## config.mk

```make
export PLATFORM = ihp-sg13g2
export DESIGN_NAME = sma_filter
export DESIGN_NICKNAME = d
export VERILOG_FILES = /design/src/rtl/sma_filter.sv
export SDC_FILE = /design/constraint.sdc
export NUM_CORES = 1
export LEC_CHECK = 0
export BUFFER_PORTS_ARGS = -buffer_cell sg13g2_buf_2
export CAP_MARGIN = 25
export CORE_UTILIZATION = 50
export DETAILED_ROUTE_END_ITERATION = 8
export PLACE_DENSITY = 0.77
export SYNTH_ARGS = -nofsm -noshare
export SYNTH_HDL_FRONTEND = slang
export SYNTH_SLANG_ARGS = --single-unit
```

## constraint.sdc

```tcl
create_clock -name clk -period 5.7 [get_ports clk]
set_input_delay 0.855 -clock clk [delete_from_list [all_inputs] [get_ports clk]]
set_output_delay 0.855 -clock clk [all_outputs]
set_load 0.01 [all_outputs]
```

## src/rtl/sma_filter.sv

```systemverilog
// Simple moving average over the last 2^LOG2_WINDOW tick-qualified samples.
// Output is floor(sum / N) with a one-cycle valid pulse per accepted sample.
module sma_filter #(
    parameter int WIDTH       = 8,
    parameter int LOG2_WINDOW = 3
) (
    input  logic             clk,
    input  logic             rst_n,
    input  logic             tick,
    input  logic [WIDTH-1:0] din,
    output logic [WIDTH-1:0] avg_out,
    output logic             avg_valid,
    output logic             filled
);

    localparam int unsigned N  = 1 << LOG2_WINDOW;
    localparam int          SW = WIDTH + LOG2_WINDOW;

    localparam logic [LOG2_WINDOW:0]   N_CNT   = (LOG2_WINDOW + 1)'(N);
    localparam logic [LOG2_WINDOW:0]   CNT_ONE = (LOG2_WINDOW + 1)'(1);
    localparam logic [LOG2_WINDOW-1:0] PTR_ONE = LOG2_WINDOW'(1);

    logic [WIDTH-1:0]       mem [N];
    logic [LOG2_WINDOW-1:0] wr_ptr;
    logic [SW-1:0]          sum;
    logic [LOG2_WINDOW:0]   count;

    logic [WIDTH-1:0]       oldest;
    logic [SW-1:0]          next_sum;
    logic [LOG2_WINDOW:0]   count_inc;

    // Zero-initialised buffer makes warm-up samples count as zero.
    always_comb begin
        oldest    = mem[wr_ptr];
        next_sum  = sum + SW'(din) - SW'(oldest);
        count_inc = count + CNT_ONE;
    end

    always_ff @(posedge clk) begin
        if (!rst_n) begin
            for (int unsigned i = 0; i < N; i++) begin
                mem[i] <= '0;
            end
            wr_ptr    <= '0;
            sum       <= '0;
            count     <= '0;
            avg_out   <= '0;
            avg_valid <= 1'b0;
            filled    <= 1'b0;
        end else if (tick) begin
            mem[wr_ptr] <= din;
            wr_ptr      <= wr_ptr + PTR_ONE;
            sum         <= next_sum;
            avg_out     <= next_sum[SW-1:LOG2_WINDOW];
            avg_valid   <= 1'b1;
            if (count != N_CNT) begin
                count <= count_inc;
            end
            filled <= (count_inc >= N_CNT);
        end else begin
            avg_valid <= 1'b0;
        end
    end

endmodule

```

==> results of run 1 <==
## metal layers
metal | GRT usage | part of all wire | vias up
Metal1 | - | - | 2194
Metal2 | 0.2059 | 0.56 | 1872
Metal3 | 0.1097 | 0.40 | 110
Metal4 | 0.004814 | 0.038 | 0
Metal5 | 0 | 0 | -
## report_power, final
part	internal (W)	total [W]	switching, W
logic	0.000141	0.000327	0.000186
registers	0.000877	0.000905	0.0000278
clock network	0.000217	0.000375	0.000158
total	0.00123	0.00161	0.000372
## registers in the layout (all words and copies together) (netlist names), named ones only
register	flops
mem	64
filled	1
count	4
avg_valid	1
sum	3
avg_out	8
wr_ptr	3
## Yosys cell counts, types with 8 or more instances
| master | instances |
|---|---|
| inv_1 | 24 |
| xnor2_1 | 26 |
| a21oi_1 | 20 |
| mux4_1 | 16 |
| nor3_1 | 8 |
| nor2_1 | 57 |
| mux2_1 | 14 |
| o21ai_1 | 71 |
| nand4_1 | 12 |
| buf_1 | 46 |
| nand2_1 | 116 |
| and2_1 | 8 |
| nand3_1 | 22 |
| dfrbpq_1 | 87 |
## cell type report
| cell class | count | area share |
|---|---|---|
| Multi-Input combinational cell | 417 | 0.4230 |
| Timing Repair Buffer | 64 | 0.04844 |
| Tie cell | 87 | 0.06107 |
| Clock inverter | 9 | 0.004738 |
| Sequential cell | 87 | 0.4122 |
| Clock buffer | 17 | 0.03791 |
| Inverter | 24 | 0.01264 |
## final timing paths
kind                            slack [ps]          to  startpoint
worst max register to register        2720  avg_out[5]        flop
worst max-delay path                  2720  avg_out[5]        flop
worst min-delay path                   290   mem[4][1]   mem[4][1]
worst min register to register         290   mem[4][1]   mem[4][1]
## cell usage in the layout, fill, tap and decap left out, types with 3 or more instances in the layout
master	synthesis	routed
nand2_1	116	116
dfrbpq_1	87	87
tiehi	1	87
o21ai_1	71	71
nor2_1	57	57
buf_1	46	44
inv_1	24	33
xnor2_1	26	26
nand3_1	22	22
a21oi_1	20	20
buf_2	1	20
mux4_1	16	16
buf_8	4	16
mux2_1	14	14
nand4_1	12	12
nor3_1	8	8
and2_1	8	8
xor2_1	7	7
a22oi_1	7	7
nor2b_1	4	4
nor4_1	4	4
or2_1	3	3
nand2b_1	3	3
or3_1	3	3
a21o_1	3	3
## kinds of logic after synthesis
family	Yosys count	share of synthesized area
buffers and inverters	79	0.06754
XOR/XNOR	33	0.05169
AND/OR/NAND/NOR	248	0.2171
multiplexers	31	0.09534
AO/OA/AOI/OAI	105	0.1076
other	1	0.0007831
flip-flops	87	0.4599
## tightest hold or removal path, stage by stage (launching register included)
cell	delay, ps
dfrbpq_1	180
nand2_1	40
o21ai_1	50
## metrics by stage
stage / hold WS (ps) / power [W]
finish: 293.8 / 0.001607
global route: 308.1 / 0.001674
global placement: 277.6 / 0.001216
CTS: 298.5 / 0.001610
detailed placement: 287.7 / 0.001235
floorplan: 266.4 / 0.001187
==> summary.md, run 1 <==
| Metric | Value |
|---|---|
| Top-level port count | `21` |
| First-pass GRT wire length | `25.99 mm` |
| Metal4 routed wirelength | `615 µm` |
| Syn_area_per_cell | `15.87 µm²` |
| Max-slew violations | `0` |
| RSZ-0062 raised after global routing | `false` |
| Post-Place Cell Area | `0.009898 mm²` |
| Initial core utilization | `0.5157` |
| Dpl cells | `679` |
| Metal3 routed wirelength | `6.417 mm` |
| Maximum capacitance violations | `0` |
| Well tap count | `0` |
| Setup violators final | `0` |
| Num rows | `35` |
| Die height | `171.1 µm` |
| # DRC | `0` |
| Register area | `0.004262 mm²` |
| Status | `finished with violations` |
| Final period util | `0.5235` |
| Antenna violations before repair | `0` |
| Hpwl dp | `12.51 mm` |
| Failing checks | `max-fanout violations` |
| NumNets Final | `709` |
| Reg clk slew, reported paths | `30 ps` |
| Worst path depth | `13` |
| Largest net degree at the start of global routing | `17` |
| Skew final | `3.783 ps` |
| Ant. Diodes | `0` |
| Clock Tree Buf Depth | `2` |
| CTS sink count | `87` |
| WL Metal2 | `8.958 mm` |
| Vias per cell | `5.923` |
| CP Class | `reg -> reg` |
| YS warnings | `1` |
| Worst setup margin | `2716 ps` |
| Die Wd | `171.1 µm` |
| Mapped Cells | `584` |
| Setup_tns | `0 ps` |
| Vias in the first global route | `4,147` |
| Worst-case reg-to-reg path depth | `13` |
| Final core occ | `0.5753` |
| WP data required | `5920 ps` |
| Post-synth top flop | `dfrbpq_1` |
| Post-DRT Antenna Nets | `0` |
| Critical path peak fanout | `8` |
| Slew headroom | `0.7640` |
| Setup bufs post-CTS | `0` |
| Wire per inst | `22.68 µm` |
| Root Driver | `buf_4` |
| Core area | `0.01797 mm²` |
| Pwr/cell area | `155.4 mW/mm²` |
| Max frequency | `0.3351 GHz` |
| Yosys reg bits | `87` |
| Initial drt markers | `284` |
| DR pass1 iterations | `5` |
| DP Worst Slack | `2736 ps` |
| Worst Max-Slew Pin Slew | `591.8 ps` |
| Final Hold Vio Count | `0` |
| Final critical-path required period | `2984 ps` |
| VDD IR-drop max | `0.01936 V` |
| Worst EP arrival | `3210 ps` |
| Non-Filler Instances | `705` |
| Vias | `4,176` |
| Critical path's slowest cell | `a22oi_1` |
| CP Launch Type | `flop` |
| Buffers & Inverters on Critical Path | `2` |
| Skew-Pair Late Insertion Delay | `340 ps` |
| Max-fanout violation count | `1` |
| Final GP Congestion | `0.4466` |
| Layout cell share with drive strength beyond 1 | `0.05674` |
| Layout overhead on the synthesized area | `11.55%` |
| Type of the tightest min-delay check | `reg -> reg` |
| Final Cell Area | `0.01034 mm²` |
| Hold Path Depth | `2` |
| Crit path max-delay family | `simple AND/OR/NAND/NOR gates` |
| Critical Path End Type | `flop` |
| Full die area | `0.02929 mm²` |
| Congestion Overflow GR | `0` |
| Share of the synthesized area in the top cell type | `0.4599` |
| Hold_buf cts | `0` |
| Max incr delay on CP | `340 ps` |
| GR Util All Layers | `0.07734` |
| Crit path cell chain | `buf_1, buf_1, mux2_2, xnor2_1, o21ai_1, nand3_1, a22oi_1, nand4_1, and4_1, a21oi_2, mux2_1, nand4_1, mux2_1` |
| Largest cells by area after synthesis | `dfrbpq_1 (46%), nand2_1 (9.1%), o21ai_1 (7.0%)` |
| Total Routed Length | `15.99 mm` |
| Multi-input gate area | `0.004373 mm²` |
| Cts repair resizes | `0` |
| CTS HTree Levels | `4` |
| Num CTS Buffers | `17` |
| CTS tree | `built` |
| Cell variety after synth | `33` |
| Leakage | `521.5 nW` |
| Layout filler cell count | `971` |
| PortBufs | `20` |
| Post-synth top area cell | `dfrbpq_1` |
| Seq/Total Area, Yosys | `0.4599` |
| Cell Area, Synth | `0.009268 mm²` |
Power figures use the tool's default switching activity.
==> inputs of run 2 (changes only) <==
ABC_AREA = 1   (was not set)
PLACE_DENSITY = 0.81   (was 0.77)
clock period = 2.73 ns   (was 5.7 ns; I/O delays follow)
==> summary.md, run 2 <==
| Metric | Value |
|---|---|
| Most frequent cells in the layout | `nand2_1 (105), o21ai_1 (87), dfrbpq_1 (87), tiehi (87), inv_1 (51)` |
| Worst EP arrival | `2570 ps` |
| Vias in the first global route | `3,974` |
| YS warnings | `1` |
| Critical path's slowest cell | `dfrbpq_1` |
| Post-synth top area cell | `dfrbpq_1` |
| Max-slew violations | `0` |
| Largest net degree at the start of global routing | `17` |
| Setup bufs post-CTS | `0` |
| WL Metal2 | `8.321 mm` |
| Vias per cell | `5.788` |
| Hold EP | `filled` |
| Max frequency | `0.4258 GHz` |
| Root Driver | `buf_4` |
| First-pass GRT wire length | `24.88 mm` |
| Initial drt markers | `260` |
| Cts repair resizes | `0` |
| Clock Tree Buf Depth | `2` |
| Most frequent cell after synthesis | `nand2_1` |
| Final period util | `0.8602` |
| Mapped Cells | `566` |
| WP data required | `2950 ps` |
| Wire per inst | `21.57 µm` |
| CTS sink count | `87` |
| Full die area | `0.02753 mm²` |
| Post-Place Cell Area | `0.009174 mm²` |
| Slew headroom | `0.8393` |
| Top reg by flops | `mem` |
| Critical path peak fanout | `7` |
| Type of the tightest min-delay check | `in -> reg` |
| Metal4 routed wirelength | `640 µm` |
| CTS tree | `built` |
| Syn_area_per_cell | `15.14 µm²` |
| Die Wd | `165.9 µm` |
| Cell variety after synth | `31` |
| Cell Area, Synth | `0.008571 mm²` |
| Num rows | `34` |
| Initial core utilization | `0.5108` |
| Hpwl dp | `11.94 mm` |
| Hold_buf cts | `0` |
| Ant. Diodes | `0` |
| Post-synth top flop | `dfrbpq_1` |
| Final GP Congestion | `0.4728` |
| Total Routed Length | `15.08 mm` |
| DP Worst Slack | `435.2 ps` |
| Failing checks | `max-fanout violations` |
| Largest cells by area after synthesis | `dfrbpq_1 (50%), o21ai_1 (9.2%), nand2_1 (8.9%)` |
| Synth top cells by count | `nand2_1 (105), dfrbpq_1 (87), o21ai_1 (87), a21oi_1 (49), nand3_1 (47)` |
| Max FFs per register | `64` |
| Vias | `4,046` |
| Setup_tns | `0 ps` |
| Well tap count | `0` |
| Pwr/cell area | `329.6 mW/mm²` |
| GR Util All Layers | `0.07750` |
| RSZ-0062 raised after global routing | `false` |
| Setup violators final | `0` |
| Layout overhead on the synthesized area | `12.17%` |
| Skew-Pair Late Insertion Delay | `340 ps` |
| NumNets Final | `703` |
| Antenna violations before repair | `0` |
| Die height | `165.9 µm` |
| Critical Path End Type | `flop` |
| Core area | `0.01678 mm²` |
| Metal3 routed wirelength | `6.102 mm` |
| Reg clk slew, reported paths | `40 ps` |
| Worst-case reg-to-reg path depth | `21` |
| CTS HTree Levels | `4` |
| Share of the synthesized area in the top cell type | `0.4973` |
| Max-fanout violation count | `1` |
| Worst path most repeated cell | `nand3_1` |
| Skew final | `7.388 ps` |
| Congestion Overflow GR | `0` |
| Dpl cells | `673` |
| Layout cell share with drive strength beyond 1 | `0.09013` |
| Final Cell Area | `0.009615 mm²` |
| Slack of the worst reg-to-reg path | `380 ps` |
| Worst Max-Slew Pin Slew | `403.0 ps` |
| Leakage | `480.9 nW` |
| # DRC | `0` |
| RR Endpoint | `avg_out[7]` |
| Post-DRT Antenna Nets | `0` |
| Num CTS Buffers | `17` |
| Non-Filler Instances | `699` |
| DR pass1 iterations | `4` |
| Final critical-path required period | `2348 ps` |
| Seq/Total Area, Yosys | `0.4973` |
| Hold Path Depth | `3` |
| Most common cell after layout, fill and taps aside | `nand2_1` |
| Status | `finished with violations` |
| Maximum capacitance violations | `0` |
| Layout filler cell count | `967` |
| Biggest regs | `mem x64, avg_out x8, count x4` |
| Yosys reg bits | `87` |
| Worst setup margin | `381.7 ps` |
| Top-level port count | `21` |
| Final Hold Vio Count | `0` |
| Max incr delay on CP | `290 ps` |
| Crit path cell chain | `buf_1, buf_1, nand2b_1, nand3_1, nand3_1, nand3_1, nor2b_1, xnor2_1, xnor2_1, nand2_2, nand2_2, nand2_2, nand2_2, nand2_2, nand3_1, nand3_1, nand3_1, nand3_1, nand2_1, nand2_2, nor2b_2` |
| CP Launch Type | `flop` |
| CP Class | `reg -> reg` |
| PortBufs | `20` |
| Hold_sp | `rst_n` |
| VDD IR-drop max | `0.007530 V` |
run 2: critical path, delay by kind of cell, from the launching register on:
family	cells	cell delay, ps
AND/OR/NAND/NOR	17	1260
flip-flops	1	290
XOR/XNOR	2	300
buffers and inverters	2	380
run 2: power breakdown:
group | switching, W | internal, W
registers | 0.0000468 | 0.00182
clock network | 0.000329 | 0.000452
logic | 0.000313 | 0.000210
run 2: worst max path at each step:
stage	startpoint	to	slack [ps]	cells after the start
2_1_floorplan	flop	avg_out[6]	840	22
5_1_grt	flop	avg_out[7]	130	22
3_5_place_dp	flop	avg_out[7]	440	21
4_1_cts	flop	avg_out[7]	400	21
6_report	flop	avg_out[7]	380	21
3_3_place_gp	flop	avg_out[6]	510	23
run 2: kinds of logic after synthesis:
kind of cell / synth area share
AOI/OAI and AO/OA: 0.1482
xor gates and xnor gates: 0.03556
buffers and inverters: 0.07959
DFF: 0.4973
other: 0.0008467
and+or+nand+nor: 0.2386
run 2: area by class of cell:
class,count,area [µm²],area share
flip-flops and latches,87,4262,0.4433
multi-input cells,405,3620,0.3765
tie cells,87,631.4,0.06567
clock buffers,17,391.9,0.04076
repair buffers,48,388.3,0.04039
inverters,46,272.2,0.02831
clock inverters,9,48.99,0.005095
run 2: metal layers:
metal	part of all wire	global-route usage	vias up
Metal5	0.00099	0	-
Metal4	0.042	0	2
Metal3	0.40	0.1136	116
Metal2	0.55	0.2077	1828
Metal1	-	-	2100
run 2: through the flow:
step | hold WS, ps | util | total power, W
after floorplan | 264.4 | - | 0.002295
after global placement | 275.9 | 0.5467 | 0.002385
after detailed placement | 280.4 | 0.5467 | 0.002399
after CTS | 238.1 | 0.5730 | 0.003181
after global routing | 223.9 | 0.5730 | 0.003311
final | 258.3 | 0.5730 | 0.003169
==> inputs of run 3 (changes only) <==
CORE_UTILIZATION = 40   (was 50)
PLACE_DENSITY = 0.68   (was 0.81)
==> summary.md, run 3 (synthesis gave the netlist of run 2 again) <==
| Metric | Value |
|---|---|
| CTS sink count | `87` |
| Vias per cell | `5.646` |
| Wire per inst | `21.52 µm` |
| Maximum capacitance violations | `0` |
| Top-level port count | `21` |
| Root Driver | `buf_8` |
| Reg clk slew, reported paths | `30 ps` |
| Die Wd | `181.4 µm` |
| CP Launch Type | `flop` |
| Status | `finished with violations` |
| Layout cell share with drive strength beyond 1 | `0.08702` |
| Max frequency | `0.4148 GHz` |
| Type of the tightest min-delay check | `reg -> reg` |
| Critical Path End Type | `flop` |
| Clock Tree Buf Depth | `2` |
| Final GP Congestion | `0.4597` |
| Initial drt markers | `304` |
| Setup violators final | `0` |
| Crit path max-delay family | `simple AND/OR/NAND/NOR gates` |
| Most frequent cells in the layout | `nand2_1 (105), o21ai_1 (87), dfrbpq_1 (87), tiehi (87), inv_1 (51)` |
| Worst EP arrival | `2600 ps` |
| RSZ-0062 raised after global routing | `false` |
| Worst path most repeated cell | `nand2_2` |
| Slew headroom | `0.8278` |
| # DRC | `0` |
| Final critical-path required period | `2411 ps` |
| Hpwl dp | `11.75 mm` |
| Post-DRT Antenna Nets | `0` |
| Num CTS Buffers | `17` |
| Biggest regs | `mem x64, avg_out x8, count x4` |
| Antenna violations before repair | `0` |
| CP Class | `reg -> reg` |
| Skew final | `12.58 ps` |
| Final period util | `0.8831` |
| Vias | `3,958` |
| Setup bufs post-CTS | `0` |
| WL Metal2 | `8.322 mm` |
| Most common cell after layout, fill and taps aside | `nand2_1` |
| Pwr/cell area | `370.0 mW/mm²` |
| Setup_tns | `0 ps` |
| Well tap count | `0` |
| Top reg by flops | `mem` |
| Initial core utilization | `0.4089` |
| WP data required | `2910 ps` |
| Cts repair resizes | `0` |
| Max-slew violations | `0` |
| VDD IR-drop max | `0.01076 V` |
| Worst Max-Slew Pin Slew | `431.7 ps` |
| Critical path peak fanout | `8` |
| Leakage | `728.2 nW` |
| Hold_sp | `mem[4][3]` |
| WHS | `285.2 ps` |
| Layout overhead on the synthesized area | `16.47%` |
| Num rows | `38` |
| GR Util All Layers | `0.06386` |
| NumNets Final | `705` |
| Total Routed Length | `15.09 mm` |
| Die height | `181.4 µm` |
| Buffers & Inverters on Critical Path | `2` |
| Max incr delay on CP | `230 ps` |
| CTS HTree Levels | `4` |
| Core area | `0.02096 mm²` |
| Metal3 routed wirelength | `6.329 mm` |
| Largest net degree at the start of global routing | `17` |
| DR pass1 iterations | `4` |
| Skew-Pair Late Insertion Delay | `300 ps` |
| Ant. Diodes | `0` |
| Max FFs per register | `64` |
| Hold_buf cts | `0` |
| Congestion Overflow GR | `0` |
| Final Hold Vio Count | `0` |
| Max-fanout violation count | `1` |
| First-pass GRT wire length | `24.25 mm` |
| Failing checks | `max-fanout violations` |
| Critical path's slowest cell | `dfrbpq_1` |
| Vias in the first global route | `3,941` |
| Full die area | `0.03290 mm²` |
| CTS tree | `built` |
| PortBufs | `20` |
| Metal4 routed wirelength | `435 µm` |
-- run 3: cell types whose count changed in the layout (fill, tap and decap cells not counted), sizes merged --
| cell | before | now |
|---|---|---|
| buf | 65 | 67 |
-- run 3: final cells by class --
class | count | area (µm²)
flip-flops and latches | 87 | 4262
repair buffers | 50 | 399.2
clock inverters | 9 | 48.99
fillers | 1269 | 10980
tie cells | 87 | 631.4
inverters | 46 | 272.2
clock buffers | 17 | 749.3
multi-input cells | 405 | 3620
-- run 3: power by group --
group | internal [W] | switching, W
Clock | 0.000887 | 0.000412
Sequential | 0.00182 | 0.0000446
Combinational | 0.000209 | 0.000320
-- run 3: path summary, 6_finish.rpt --
| kind | cells after the start | slack, ps | end |
|---|---|---|---|
| worst min-delay path | 2 | 290 | mem[4][3] |
| worst max register to register | 25 | 320 | avg_out[6] |
| worst min register to register | 2 | 290 | mem[4][3] |
| worst max-delay path | 25 | 320 | avg_out[6] |
-- run 3: worst reg2reg max path: stages, from the launching register on --
cell and delay [ps]:
dfrbpq_1 230, buf_1 190, buf_1 210, nand2b_1 90, nand2_1 50, nand3_1 140
nand2_1 90, nand2_1 80, nand3_1 50, nand2_1 90, nand2_1 80, a21oi_2 80
o21ai_1 170, nand2_2 80, nand2_2 50, nand2_2 50, nand2_2 50, nand2_2 50
nand3_1 60, and2_1 110, nand2_1 60, nand2_2 50, nand3_1 90, nand2_2 50
nor2_2 40, nor2_2 40
-- run 3: layer usage --
layer	vias up	part of all wire	track usage
Metal2	1779	0.55	0.1640
Metal3	81	0.42	0.09892
Metal5	-	0	0
Metal1	2098	-	-
Metal4	0	0.029	0
-- run 3: through the flow --
step / setup slack (ps) / instances / power [W] / area, µm² / utilization
CTS: 351.9 / 701 / 0.003708 / 9983 / 0.4763
floorplan: 836.3 / 652 / 0.002295 / 9195 / -
global route: 110.1 / 701 / 0.003830 / 9983 / 0.4763
detailed placement: 363.0 / 675 / 0.002403 / 9184 / 0.4382
global placement: 458.1 / 675 / 0.002390 / 9184 / 0.4382
finish: 319.0 / 701 / 0.003694 / 9983 / 0.4763
